## src/rtl/video_pattern_gen_if.sv

```systemverilog
// Raster-in / pixel-out bundle between the timing controller, the pattern generator and the TX.
// The generator takes the slave view; whatever drives the raster takes the master view.
interface video_pattern_gen_if #(
  parameter int unsigned HCNTR_BITS = 11,
  parameter int unsigned VCNTR_BITS = 10,
  parameter int unsigned FC_BITS    = 6
);
  logic [HCNTR_BITS-1:0] hcount_i;
  logic [VCNTR_BITS-1:0] vcount_i;
  logic                  hs_i;
  logic                  vs_i;
  logic                  ad_i;
  logic                  nf_i;
  logic [FC_BITS-1:0]    fc_i;
  logic [1:0]            mode_i;
  logic [23:0]           solid_rgb_i;
  logic [23:0]           rgb_o;
  logic                  de_o;
  logic                  hs_o;
  logic                  vs_o;
  logic                  sof_o;
  logic [1:0]            mode_o;

  modport slave (
    input  hcount_i, vcount_i, hs_i, vs_i, ad_i, nf_i, fc_i, mode_i, solid_rgb_i,
    output rgb_o, de_o, hs_o, vs_o, sof_o, mode_o
  );

  modport master (
    output hcount_i, vcount_i, hs_i, vs_i, ad_i, nf_i, fc_i, mode_i, solid_rgb_i,
    input  rgb_o, de_o, hs_o, vs_o, sof_o, mode_o
  );
endinterface

```

## src/rtl/video_pattern_gen.sv

```systemverilog
// Two-stage test-pattern source: solid, colour bars, checkerboard, scrolling gradient.
// Mode and solid colour are latched on the new-frame pulse so frames are never torn.
module video_pattern_gen #(
  parameter int unsigned ACTIVE_H_PIXELS = 1280,
  parameter int unsigned ACTIVE_LINES    = 720,
  parameter int unsigned HCNTR_BITS      = 11,
  parameter int unsigned VCNTR_BITS      = 10,
  parameter int unsigned FC_BITS         = 6,
  parameter int unsigned CHK_LOG2        = 5,
  parameter int unsigned DEFAULT_MODE    = 1
) (
  input logic                pixel_clk_i,
  input logic                rst_n_i,
  video_pattern_gen_if.slave vid
);

  localparam int unsigned BarW    = ACTIVE_H_PIXELS / 8;
  localparam int unsigned ColBits = $clog2(BarW + 1);

  typedef enum logic [1:0] {ModeSolid, ModeBars, ModeChecker, ModeGradient} mode_e;

  mode_e       mode_q;
  logic [23:0] solid_q;

  // Running bar position for the pixel after the current one; replaces a divider.
  logic [2:0]         bar_run_q, bar_run_d, bar_cur;
  logic [ColBits-1:0] col_run_q, col_run_d, col_cur;

  // Stage 1
  logic [HCNTR_BITS-1:0] hcount_s1;
  logic [VCNTR_BITS-1:0] vcount_s1;
  logic [FC_BITS-1:0]    fc_s1;
  logic                  hs_s1, vs_s1, ad_s1;
  logic [2:0]            bar_s1;

  // Stage 2
  logic [23:0] rgb_q;
  logic        de_q, hs_q, vs_q, sof_q;

  logic [23:0]        pix_rgb;
  logic [FC_BITS+1:0] fc_x4;
  logic [7:0]         grad_off;
  logic               in_range;

  function automatic logic [23:0] bar_colour(input logic [2:0] bar);
    logic [23:0] c;
    case (bar)
      3'd0:    c = 24'hFFFFFF;
      3'd1:    c = 24'hFFFF00;
      3'd2:    c = 24'h00FFFF;
      3'd3:    c = 24'h00FF00;
      3'd4:    c = 24'hFF00FF;
      3'd5:    c = 24'hFF0000;
      3'd6:    c = 24'h0000FF;
      default: c = 24'h000000;
    endcase
    return c;
  endfunction

  always_comb begin
    if (vid.hcount_i == '0) begin
      bar_cur = '0;
      col_cur = '0;
    end else begin
      bar_cur = bar_run_q;
      col_cur = col_run_q;
    end
    bar_run_d = bar_cur;
    col_run_d = col_cur;
    // Saturate in bar 7 so remainder and blanking pixels stay there.
    if (bar_cur != 3'd7) begin
      if (col_cur == ColBits'(BarW - 1)) begin
        bar_run_d = bar_cur + 3'd1;
        col_run_d = '0;
      end else begin
        col_run_d = col_cur + 1'b1;
      end
    end
  end

  always_ff @(posedge pixel_clk_i or negedge rst_n_i) begin
    if (!rst_n_i) begin
      mode_q  <= mode_e'(DEFAULT_MODE);
      solid_q <= '0;
    end else if (vid.nf_i) begin
      mode_q  <= mode_e'(vid.mode_i);
      solid_q <= vid.solid_rgb_i;
    end
  end

  always_ff @(posedge pixel_clk_i or negedge rst_n_i) begin
    if (!rst_n_i) begin
      bar_run_q <= '0;
      col_run_q <= '0;
      hcount_s1 <= '0;
      vcount_s1 <= '0;
      fc_s1     <= '0;
      hs_s1     <= 1'b0;
      vs_s1     <= 1'b0;
      ad_s1     <= 1'b0;
      bar_s1    <= '0;
    end else begin
      bar_run_q <= bar_run_d;
      col_run_q <= col_run_d;
      hcount_s1 <= vid.hcount_i;
      vcount_s1 <= vid.vcount_i;
      fc_s1     <= vid.fc_i;
      hs_s1     <= vid.hs_i;
      vs_s1     <= vid.vs_i;
      ad_s1     <= vid.ad_i;
      bar_s1    <= bar_cur;
    end
  end

  assign fc_x4    = {fc_s1, 2'b00};
  assign grad_off = 8'(fc_x4);
  assign in_range = (hcount_s1 < HCNTR_BITS'(ACTIVE_H_PIXELS)) &&
                    (vcount_s1 < VCNTR_BITS'(ACTIVE_LINES));

  always_comb begin
    pix_rgb = '0;
    unique case (mode_q)
      ModeSolid:    pix_rgb = solid_q;
      ModeBars:     pix_rgb = bar_colour(bar_s1);
      ModeChecker:  pix_rgb = (hcount_s1[CHK_LOG2] ^ vcount_s1[CHK_LOG2]) ? 24'hFFFFFF : 24'h0;
      ModeGradient: pix_rgb = {hcount_s1[7:0] + grad_off, vcount_s1[7:0], grad_off};
    endcase
  end

  always_ff @(posedge pixel_clk_i or negedge rst_n_i) begin
    if (!rst_n_i) begin
      rgb_q <= '0;
      de_q  <= 1'b0;
      hs_q  <= 1'b0;
      vs_q  <= 1'b0;
      sof_q <= 1'b0;
    end else begin
      rgb_q <= (ad_s1 && in_range) ? pix_rgb : 24'h0;
      de_q  <= ad_s1;
      hs_q  <= hs_s1;
      vs_q  <= vs_s1;
      sof_q <= ad_s1 && (hcount_s1 == '0) && (vcount_s1 == '0);
    end
  end

  assign vid.rgb_o  = rgb_q;
  assign vid.de_o   = de_q;
  assign vid.hs_o   = hs_q;
  assign vid.vs_o   = vs_q;
  assign vid.sof_o  = sof_q;
  assign vid.mode_o = mode_q;

endmodule

```

## src/flat_wrapper.sv

```systemverilog
// flat-port wrapper written by rule: the top's interface ports become plain ports
module video_pattern_gen_flat 
#(
  parameter int unsigned ACTIVE_H_PIXELS = 1280,
  parameter int unsigned ACTIVE_LINES    = 720,
  parameter int unsigned HCNTR_BITS      = 11,
  parameter int unsigned VCNTR_BITS      = 10,
  parameter int unsigned FC_BITS         = 6,
  parameter int unsigned CHK_LOG2        = 5,
  parameter int unsigned DEFAULT_MODE    = 1
)
  (pixel_clk_i, rst_n_i, vid_hcount_i, vid_vcount_i, vid_hs_i, vid_vs_i, vid_ad_i, vid_nf_i, vid_fc_i, vid_mode_i, vid_solid_rgb_i, vid_rgb_o, vid_de_o, vid_hs_o, vid_vs_o, vid_sof_o, vid_mode_o);
  video_pattern_gen_if #(.HCNTR_BITS(HCNTR_BITS), .VCNTR_BITS(VCNTR_BITS), .FC_BITS(FC_BITS)) vid_i ();
  input logic pixel_clk_i;
  input logic rst_n_i;
  input wire logic [$bits(vid_i.hcount_i)-1:0] vid_hcount_i;
  input wire logic [$bits(vid_i.vcount_i)-1:0] vid_vcount_i;
  input wire logic [$bits(vid_i.hs_i)-1:0] vid_hs_i;
  input wire logic [$bits(vid_i.vs_i)-1:0] vid_vs_i;
  input wire logic [$bits(vid_i.ad_i)-1:0] vid_ad_i;
  input wire logic [$bits(vid_i.nf_i)-1:0] vid_nf_i;
  input wire logic [$bits(vid_i.fc_i)-1:0] vid_fc_i;
  input wire logic [$bits(vid_i.mode_i)-1:0] vid_mode_i;
  input wire logic [$bits(vid_i.solid_rgb_i)-1:0] vid_solid_rgb_i;
  output wire logic [$bits(vid_i.rgb_o)-1:0] vid_rgb_o;
  output wire logic [$bits(vid_i.de_o)-1:0] vid_de_o;
  output wire logic [$bits(vid_i.hs_o)-1:0] vid_hs_o;
  output wire logic [$bits(vid_i.vs_o)-1:0] vid_vs_o;
  output wire logic [$bits(vid_i.sof_o)-1:0] vid_sof_o;
  output wire logic [$bits(vid_i.mode_o)-1:0] vid_mode_o;
  assign vid_i.hcount_i = vid_hcount_i;
  assign vid_i.vcount_i = vid_vcount_i;
  assign vid_i.hs_i = vid_hs_i;
  assign vid_i.vs_i = vid_vs_i;
  assign vid_i.ad_i = vid_ad_i;
  assign vid_i.nf_i = vid_nf_i;
  assign vid_i.fc_i = vid_fc_i;
  assign vid_i.mode_i = vid_mode_i;
  assign vid_i.solid_rgb_i = vid_solid_rgb_i;
  assign vid_rgb_o = vid_i.rgb_o;
  assign vid_de_o = vid_i.de_o;
  assign vid_hs_o = vid_i.hs_o;
  assign vid_vs_o = vid_i.vs_o;
  assign vid_sof_o = vid_i.sof_o;
  assign vid_mode_o = vid_i.mode_o;
  video_pattern_gen #(.ACTIVE_H_PIXELS(ACTIVE_H_PIXELS), .ACTIVE_LINES(ACTIVE_LINES), .HCNTR_BITS(HCNTR_BITS), .VCNTR_BITS(VCNTR_BITS), .FC_BITS(FC_BITS), .CHK_LOG2(CHK_LOG2), .DEFAULT_MODE(DEFAULT_MODE)) u_core (.pixel_clk_i(pixel_clk_i), .rst_n_i(rst_n_i), .vid(vid_i));
endmodule
```

## config.mk

```make
export PLATFORM = ihp-sg13g2
export DESIGN_NAME = video_pattern_gen_flat
export DESIGN_NICKNAME = d
export VERILOG_FILES = /design/src/rtl/video_pattern_gen_if.sv /design/src/rtl/video_pattern_gen.sv /design/src/flat_wrapper.sv
export SDC_FILE = /design/constraint.sdc
export NUM_CORES = 1
export LEC_CHECK = 0
export BUFFER_PORTS_ARGS = -buffer_cell sg13g2_buf_4
export CORE_ASPECT_RATIO = 1.1
export CORE_MARGIN = 22
export CORE_UTILIZATION = 35
export CTS_CLUSTER_SIZE = 5
export DETAILED_ROUTE_END_ITERATION = 10
export GPL_TIMING_DRIVEN = 0
export HOLD_SLACK_MARGIN = 0.06
export SYNTH_ARGS = -nofsm -noshare
export SYNTH_HDL_FRONTEND = slang
export SYNTH_SLANG_ARGS = --single-unit
```

## constraint.sdc

```tcl
create_clock -name pixel_clk_i -period 1.3 [get_ports pixel_clk_i]
set_clock_uncertainty 0.2 [all_clocks]
set_input_delay 0.195 -clock pixel_clk_i [delete_from_list [all_inputs] [get_ports pixel_clk_i]]
set_output_delay 0.195 -clock pixel_clk_i [all_outputs]
set_load 0.05 [all_outputs]
```

# Word level (Yosys, flattened, before mapping)

Index checks and enable logic that the tools add are counted.

Register bits: 98
Bits in latches: 0
RAM bits: 0
ROM bits: 0
Input bits: 59
Output and inout port bits: 30
Word-level logic and storage cells: 52
Memories kept: 0

$add $sub $neg: 3
Multiply operators: 0
Div/mod/pow operators: 0
Magnitude comparators: 2
Equality and inequality tests: 11
Shift-type cells: 0
Muxes and demuxes: 10
Bitwise gates (word level): 1
Reduce and logical (&&, ||, !) cells: 9

Operators with widths:

| cell                                                | number |
|---|---|
| case mux 24 bit (7 select lines)                    | 1 |
| case mux 24 bit (4 select lines)                    | 1 |
| two-way mux 24 bit                                  | 2 |
| two-way mux 8 bit                                   | 3 |
| logical NOT 11 bit                                  | 2 |
| < comparator 11 bit, second input constant          | 1 |
| logical NOT 10 bit                                  | 1 |
| < comparator 10 bit, second input constant          | 1 |
| equality test 3 bit, second input constant          | 3 |
| two-way mux 3 bit                                   | 3 |
| adder 8 x 1 -> 8 bit, second input constant         | 1 |
| adder 8 bit                                         | 1 |
| equality test 8 bit, second input constant          | 1 |
| equality test 3 x 2 -> 1 bit, second input constant | 2 |
| equality test 2 bit, second input constant          | 2 |
| logical AND 1 bit                                   | 4 |
| adder 3 x 1 -> 3 bit, second input constant         | 1 |
| equality test 3 x 1 -> 1 bit, second input constant | 1 |
| logical NOT 3 bit                                   | 1 |
| inequality test 3 bit, second input constant        | 1 |
| equality test 2 x 1 -> 1 bit, second input constant | 1 |
| logical NOT 2 bit                                   | 1 |
| XOR 1 bit                                           | 1 |

# Longest topological paths before layout

Gate-level depths: netlist of the first run.

Depth in word-level cells: 5
Depth in mapped cells: 7

# Worst setup path before layout of the first run

OpenSTA, ideal clock, no wires.

Path type: reg-to-reg
Start: register u_core.mode_q[1] (netlist: u_core.vid.mode_o[1])
End: register u_core.rgb_q[22] (netlist: u_core.vid.rgb_o[22])
Setup time: 0.126 ns
Data arrival time: 0.943 ns
Required time: 0.974 ns
Setup slack: 0.031 ns
Cell stages (with the launch flop): 6
Path buffers: 1
Path through: dfrbpq_1 inv_1 nor2_1 buf_1 nand3_1 a21oi_1

Cells in the longest elaborated chain, start to end: 3

RTL lines:

| element                                     | RTL line                 | source |
|---|---|---|
| start: declaration                          | video_pattern_gen.sv:22  | `mode_e mode_q;` |
| start signal: assignment                    | video_pattern_gen.sv:83  | `mode_q <= mode_e'(DEFAULT_MODE);` |
| start signal: assignment                    | video_pattern_gen.sv:86  | `mode_q <= mode_e'(vid.mode_i);` |
| equality test 2 bit (tied with other cells) | video_pattern_gen.sv:122 | `unique case (mode_q)` |
| case mux 24 bit (4 select lines) (*)        | video_pattern_gen.sv:122 |  |
| two-way mux 24 bit (*)                      | video_pattern_gen.sv:138 | `rgb_q <= (ad_s1 && in_range) ? pix_rgb : 24'h0;` |
| end signal: assignment                      | video_pattern_gen.sv:138 |  |
| end: declaration                            | video_pattern_gen.sv:37  | `logic [23:0] rgb_q;` |

Mark *: on every way between the ends. The rest lies on a longest branch, timed or not.
A chain may end at the register's enable or synchronous reset.

# Final worst setup path of the first run

Start: register u_core.col_run_q[2]
End: register u_core.bar_run_q[0]

Cells in the longest elaborated chain, start to end: 4

RTL lines:

| element                  | RTL line                 | source |
|---|---|---|
| start: declaration       | video_pattern_gen.sv:27  | `logic [ColBits-1:0] col_run_q, col_run_d, col_cur;` |
| start signal: assignment | video_pattern_gen.sv:104 | `col_run_q <= col_run_d;` |
| two-way mux 8 bit        | video_pattern_gen.sv:61  | `if (vid.hcount_i == '0) begin` |
| equality test 8 bit      | video_pattern_gen.sv:72  | `if (col_cur == ColBits'(BarW - 1)) begin` |
| two-way mux 3 bit        | video_pattern_gen.sv:72  |  |
| two-way mux 3 bit        | video_pattern_gen.sv:71  | `if (bar_cur != 3'd7) begin` |
| net u_core.bar_run_d[0]  | video_pattern_gen.sv:26  | `logic [2:0] bar_run_q, bar_run_d, bar_cur;` |
| end signal: assignment   | video_pattern_gen.sv:103 | `bar_run_q <= bar_run_d;` |
| end: declaration         | video_pattern_gen.sv:26  |  |

The timed path passes the listed nets, and every way through them passes these cells.

==> results.cfg, run 1 <==
[yosys]
synth_cell_type_count = 31
synthMuxAreaShare = 0.0687
synth-compound-area-share = 0.0862
syn-cell-area_mm2 = 0.00689
synth_xor_area_frac = 0.0358
synthCells = 289
synth_seq_cells = 98
synth_comb_area_leader = simple AND/OR/NAND/NOR gates
synthSimpleGateAreaFrac = 0.0953
syn_area_per_cell_um2 = 23.9
synth_nets = 348
ys_seq_area_frac = 0.696
yosysWarningCount = 1

[timing]
max_slew_margin = 0.892
fmax_mhz = 775
setup_viol = 0
fin_tns_setup_ns = 0
grt_setup_unrepaired = yes
slew_viol_final = 0
fin_crit_sh = 0.992
min_period_ns = 1.29
drv_fanout = 1
worst_pin_slew_ns = 0.270
final-hold-violation-count = 0
holdWs_ns = 0.0590

[floorplan]
die_area_mm2 = 0.0340
num_rows = 38
die_h_um = 191
ios = 89
die_w_um = 178
core_region_area_mm2 = 0.0192
taps = 0
initial_core_util = 0.360

[power]
power_frac_clock = 0.330
vdd_ir_drop_max_mv = 7.31
p_sw_mw = 1.51
p_int_mw = 6.88
pwr-share-seq = 0.555
p_comb_frac = 0.115
switching_share = 0.180
p_per_area_mw_per_mm2 = 811
finalPower_mw = 8.39
p_leak_nw = 651

[setup_path]
path_delay_family = simple AND/OR/NAND/NOR gates
cp-end-kind = register
worstPathRequired_ns = 1.28
crit_start = u_core.col_run_q[2]$_DFF_PN0_
criticalPathCategory = reg2reg
cp_slowest_cell = dfrbpq_1
max_stage_delay_ns = 0.22
path_cells = nand4_1 -> buf_2 -> nor4_2 -> buf_2 -> a21oi_1 -> mux2_2
cp-start-kind = register
crit_arrival_ns = 1.27
rr_startpoint = u_core.col_run_q[2]$_DFF_PN0_
cpMostUsedCell = buf_2
crit_buf_inv = 2
crit_fanout = 4
r2r_setup_slack_ns = 0.01

[job]
max-cap-violations = 0

[place]
gp_congestion = 0.527
port_buffers = 87
dp_hpwl_mm = 11.5

[routing]
vias_per_cell = 5.77
num_vias = 2904
ant_nets = 0
drtIter0Drc = 168
wl_metal4_um = 763
firstDrtPassIters = 4
wl_metal2_mm = 8.25
wl_metal3_mm = 6.30
drcViolationCount = 0
routed_wl_mm = 15.3
avgRoutedWirePerCell_um = 30.4

[outcome]
status = finished with violations
violations = fanout limit

[cts]
cts_buffers = 17
cts_root_buf = buf_8
clk_path_buf_depth = 2
clk_latency_ns = 0.30
clock-sinks = 98
clkTransAtPathRegs_ns = 0.03
ctsHtreeMaxLevel = 4
cts_tree = done

[final_layout]
final_common_cell = buf_4
drive_gt1_frac = 0.278
nets = 550
mostFrequentLayoutCells = buf_4, dfrbpq_1, dlygate4sd3_1
syn_to_final_growth_pct = 50.1
antenna_cells = 0

[worst_hold_path]
hold_class = reg2reg
holdCritStartpoint = u_core.vcount_s1[8]$_DFF_PN0_

[grt]
grt_pass1_wl_mm = 22.7
grt_remaining_overflow = 0
antenna_found_initial = 0
grt_max_degree = 17
gr-usage-all-layers = 0.0621
first_global_vias = 3181
==> flip-flops by register name (all words and copies together), names as in the netlist <==
signal / flops
u_core.hcount_s1: 11
u_core.vid.de_o: 1
u_core.bar_run_q: 3
u_core.vid.mode_o: 2
u_core.fc_s1: 6
u_core.vid.sof_o: 1
u_core.vid.rgb_o: 24
u_core.vid.vs_o: 1
u_core.bar_s1: 3
u_core.solid_q: 24
u_core.col_run_q: 8
u_core.vs_s1: 1
u_core.vcount_s1: 10
u_core.vid.hs_o: 1
u_core.hs_s1: 1
u_core.ad_s1: 1
==> synthesized netlist by cell type <==
cell type | number | area share
dfrbpq_1 | 98 | 0.70
a21oi_1 | 31 | 0.041
mux2_1 | 25 | 0.066
a22oi_1 | 21 | 0.033
nor2_1 | 16 | 0.017
nand2_1 | 11 | 0.012
xnor2_1 | 9 | 0.019
buf_1 | 8 | 0.0084
nor4_1 | 8 | 0.013
xor2_1 | 8 | 0.017
nand3_1 | 7 | 0.0092
inv_1 | 5 | 0.0039
nor3_1 | 5 | 0.0066
o21ai_1 | 5 | 0.0066
buf_2 | 4 | 0.0053
nand2b_1 | 4 | 0.0053
and2_1 | 3 | 0.0039
nand4_1 | 3 | 0.0047
nor2b_1 | 3 | 0.0039
or2_1 | 3 | 0.0039
a21o_1 | 2 | 0.0037
a221oi_1 | 1 | 0.0021
and3_1 | 1 | 0.0018
mux2_2 | 1 | 0.0029
nand3b_1 | 1 | 0.0018
nor2_2 | 1 | 0.0016
nor2b_2 | 1 | 0.0018
nor3_2 | 1 | 0.0024
nor4_2 | 1 | 0.0032
or3_1 | 1 | 0.0018
or4_1 | 1 | 0.0021
==> per-layer routing <==
metal,up-vias,share of wire,GRT usage
Metal3,65,0.41,0.0929
Metal1,1534,-,-
Metal5,-,0,0
Metal2,1305,0.54,0.164
Metal4,0,0.050,0
==> worst paths after layout <==
check,to,cells after the start
min in group asynchronous,u_core.vid.rgb_o[11]$_DFF_PN0_,3
max in group asynchronous,u_core.hcount_s1[6]$_DFF_PN0_,4
min reg2reg,u_core.vid.sof_o$_DFF_PN0_,1
max reg2reg,u_core.bar_run_q[0]$_DFF_PN0_,6
max,u_core.bar_run_q[0]$_DFF_PN0_,6
min,u_core.vid.sof_o$_DFF_PN0_,1
==> worst reg2reg max path, delay by kind of cell (launching register included) <==
kind                   cells  stage delay [ns]
buffers and inverters      2             0.25
muxes                      1             0.14
AOI/OAI and AO/OA          1             0.08
DFF                        1             0.22
and+or+nand+nor            2             0.29
==> power groups by stage <==
stage,combinational [mW],clock (mW),sequential (mW)
after detailed placement,0.817,0,4.68
after global routing,1.04,2.92,4.68
after CTS,0.955,2.82,4.65
final,0.967,2.77,4.66
after global placement,0.778,0,4.67
after floorplan,0.379,0,4.74
==> per-stage QoR <==
stage | setup slack (ns) | util | std cells | area [um^2]
6_report | 0.0100 | 0.540 | 503 | 10300
5_1_grt | -0.0443 | 0.540 | 503 | 10300
4_1_cts | -0.0182 | 0.535 | 498 | 10200
3_5_place_dp | -0.204 | 0.436 | 403 | 8350
3_3_place_gp | -0.0942 | 0.426 | 376 | 8160
2_1_floorplan | 0.0309 | - | 289 | 6890
==> kinds of logic after synthesis <==
kind of cell	after synthesis
xor gates and xnor gates	17
AOI/OAI and AO/OA	60
buffers and inverters	17
and+or+nand+nor	71
muxes	26
DFF	98
==> what timing repair did <==
| action | CTS | global route |
|---|---|---|
| resized for setup | 13 | 17 |
| gates cloned | 0 | 0 |
| setup buffers | 1 | 5 |
| endpoints found under the hold margin | 61 | 0 |
| setup endpoints to repair | 24 | 28 |
| hold buffers | 63 | 0 |
| pin swaps | 2 | 6 |
==> layout make-up <==
class / count / area, um^2
Buffer: 12 / 107
Clock buffer: 17 / 749
Multi-Input combinational cell: 174 / 2000
Fill cell: 991 / 8820
Clock inverter: 14 / 76.2
Sequential cell: 98 / 4810
Timing Repair Buffer: 183 / 2570
Inverter: 5 / 29.0
Power figures use the tool's default switching activity.
==> inputs of run 2 (changes only) <==
- ABC_AREA: default -> 1
==> run 2 against run 1 <==
- the flow finishes with violations (fanout limit, setup timing)
- critical path type is now in2reg
- largest power group unchanged
- synthesized cell count rose by 9.7%
- register-to-register slack hardly changed
- highest routed layer unchanged
- power increased by 0.34%
==> results.cfg, run 2 <==
[floorplan]
taps = 0
num_rows = 38
ios = 89
die_h_um = 192
initial_core_util = 0.361
die_area_mm2 = 0.0343
core_region_area_mm2 = 0.0193
die_w_um = 179

[routing]
drcViolationCount = 0
ant_nets = 0
wl_metal3_mm = 6.18
routed_wl_mm = 15.3
drtIter0Drc = 194
vias_per_cell = 5.69
wl_metal4_um = 426
wl_metal2_mm = 8.70
firstDrtPassIters = 4
num_vias = 3115
dr.max_layer_used = Metal4
avgRoutedWirePerCell_um = 28.0

[grt]
grt_remaining_overflow = 0
grt_max_degree = 17
grt_pass1_wl_mm = 22.8
gr-usage-all-layers = 0.0615
antenna_found_initial = 0
first_global_vias = 3329

[yosys]
synth-compound-area-share = 0.0888
synth_xor_area_frac = 0.0146
syn-cell-area_mm2 = 0.00697
ys_seq_area_frac = 0.689
synth_cell_type_count = 24
synth_comb_area_leader = simple AND/OR/NAND/NOR gates
synthCells = 317
synthTopCellsByCount = dfrbpq_1, a21oi_1, nand2_1, nor2_1, inv_1
synth_nets = 376
synth_flop_cell = dfrbpq_1
syn_area_per_cell_um2 = 22.0
synthMuxAreaShare = 0.0625
yosysTopAreaCellShare = 0.689
synth.area.top_cells = dfrbpq_1, mux2_1, a21oi_1
yosysTopAreaCell = dfrbpq_1
synth_seq_cells = 98
synthSimpleGateAreaFrac = 0.112
yosysMostFrequentCell = dfrbpq_1
yosysWarningCount = 1

[cts]
cts_buffers = 17
cts_root_buf = buf_8
ctsHtreeMaxLevel = 4
clk_path_buf_depth = 2
clk_latency_ns = 0.30
clkTransAtPathRegs_ns = 0.03
clock-sinks = 98
cts_tree = done

[timing]
drv_fanout = 1
final-hold-violation-count = 0
fin_crit_sh = 1.01
fin_tns_setup_ns = -0.00974
fmax_mhz = 764
setup_viol = 1
max_slew_margin = 0.877
min_period_ns = 1.31
grt_setup_unrepaired = yes
slew_viol_final = 0
fin_ws_ns = -0.00974
worst_pin_slew_ns = 0.310

[final_layout]
drive_gt1_frac = 0.276
fillers = 949
antenna_cells = 0
mostFrequentLayoutCells = dfrbpq_1, buf_4, dlygate4sd3_1
final_common_cell = dfrbpq_1
final_util = 0.554
nets = 594
syn_to_final_growth_pct = 53.4

[job]
max-cap-violations = 0

[setup_path]
cp-start-kind = primary input
criticalPathCategory = in2reg
crit_fanout = 4
crit_arrival_ns = 1.29
cp-end-kind = register
worstRegToRegCells = 12
r2r_setup_slack_ns = 0
worstPathRequired_ns = 1.28
timing.rr.end = u_core.vid.rgb_o[23]$_DFF_PN0_
rr_startpoint = u_core.fc_s1[1]$_DFF_PN0_

[power]
vdd_ir_drop_max_mv = 10.6
p_per_area_mw_per_mm2 = 787
finalPower_mw = 8.42
p_leak_nw = 652

[outcome]
violations = fanout limit, setup timing
status = finished with violations

[worst_hold_path]
hold_class = in2async

[place]
port_buffers = 87
gp_congestion = 0.503
place_ws_ns = -0.521
dp_hpwl_mm = 11.4
## run 2: changes by cell type in the layout (fill, tap and decap cells not counted), moves of 4 or more
| cell | before | now |
|---|---|---|
| nand2_1 | 11 | 20 |
| buf_2 | 11 | 7 |
| inv_1 | 18 | 37 |
| nand2_2 | 0 | 11 |
| a22oi_1 | 21 | 0 |
| nor2_2 | 4 | 8 |
| buf_1 | 29 | 45 |
| a221oi_1 | 1 | 17 |
| xnor2_1 | 9 | 2 |
| buf_4 | 92 | 88 |
| nor2_1 | 13 | 23 |
| buf_8 | 1 | 9 |
## run 2: worst max-delay path, cell delays in order
cell,delay (ns)
buf_16,0.06
nor2_2,0.07
nand2_2,0.06
nor2_2,0.06
nand2_2,0.07
buf_8,0.09
nand3_1,0.05
nand4_1,0.12
buf_2,0.12
nor3_2,0.12
buf_2,0.11
nand2_2,0.06
nand2_2,0.03
and2_1,0.07
## run 2: timing repair
item | in CTS | in global routing
endpoints found under the hold margin | 62 | 0
gates resized for setup | 28 | 27
hold buffers | 62 | 0
pin swaps | 5 | 16
setup buffers | 7 | 17
endpoints found under the setup margin | 23 | 24
## run 2: worst max-delay path by stage
stage,startpoint,endpoint,slack (ns)
final,vid_hcount_i[9],u_core.col_run_q[6]$_DFF_PN0_,-0.01
after global routing,vid_hcount_i[9],u_core.col_run_q[6]$_DFF_PN0_,-0.1
after CTS,u_core.vid.mode_o[1]$_DFFE_PN0P_,u_core.vid.rgb_o[19]$_DFF_PN0_,0.001
after detailed placement,vid_hcount_i[8],u_core.col_run_q[7]$_DFF_PN0_,-0.52
after global placement,vid_hcount_i[8],u_core.col_run_q[7]$_DFF_PN0_,-0.42
after floorplan,vid_hcount_i[8],u_core.col_run_q[7]$_DFF_PN0_,-0.13
## run 2: stage by stage
| stage | cells | instance area (um^2) | hold slack (ns) |
|---|---|---|---|
| after detailed placement | 431 | 8430 | -0.0158 |
| after global placement | 404 | 8230 | -0.0133 |
| after CTS | 531 | 10400 | 0.0699 |
| final | 547 | 10700 | 0.0754 |
| after floorplan | 317 | 6970 | -0.0164 |
| after global routing | 547 | 10700 | 0.0831 |
## run 2: logic make-up after synthesis
family                    count (synthesis)
AOI/OAI and AO/OA                        58
xor gates and xnor gates                  7
buffers and inverters                    38
DFF                                      98
muxes                                    24
and+or+nand+nor                          92
## run 2: layer usage
metal | vias to the layer above | global-route usage
Metal5 | - | 0
Metal4 | 0 | 0.00387
Metal3 | 62 | 0.0896
Metal2 | 1431 | 0.162
Metal1 | 1622 | -
## run 2: report_power, final
part           switching, mW  internal [mW]  total (mW)
Clock                  0.900           1.87        2.77
Combinational          0.541          0.540        1.08
Sequential             0.121           4.44        4.56
Total                   1.56           6.86        8.42
## run 2: area by class of cell
class,count,area (um^2),share of cell area
inverter,26,147,0.0137
timing repair buffer,200,2790,0.261
clock buffer,17,749,0.0701
multi-input combinational,181,2000,0.187
sequential,98,4810,0.450
clock inverter,14,76.2,0.00713
buffer,11,125,0.0117
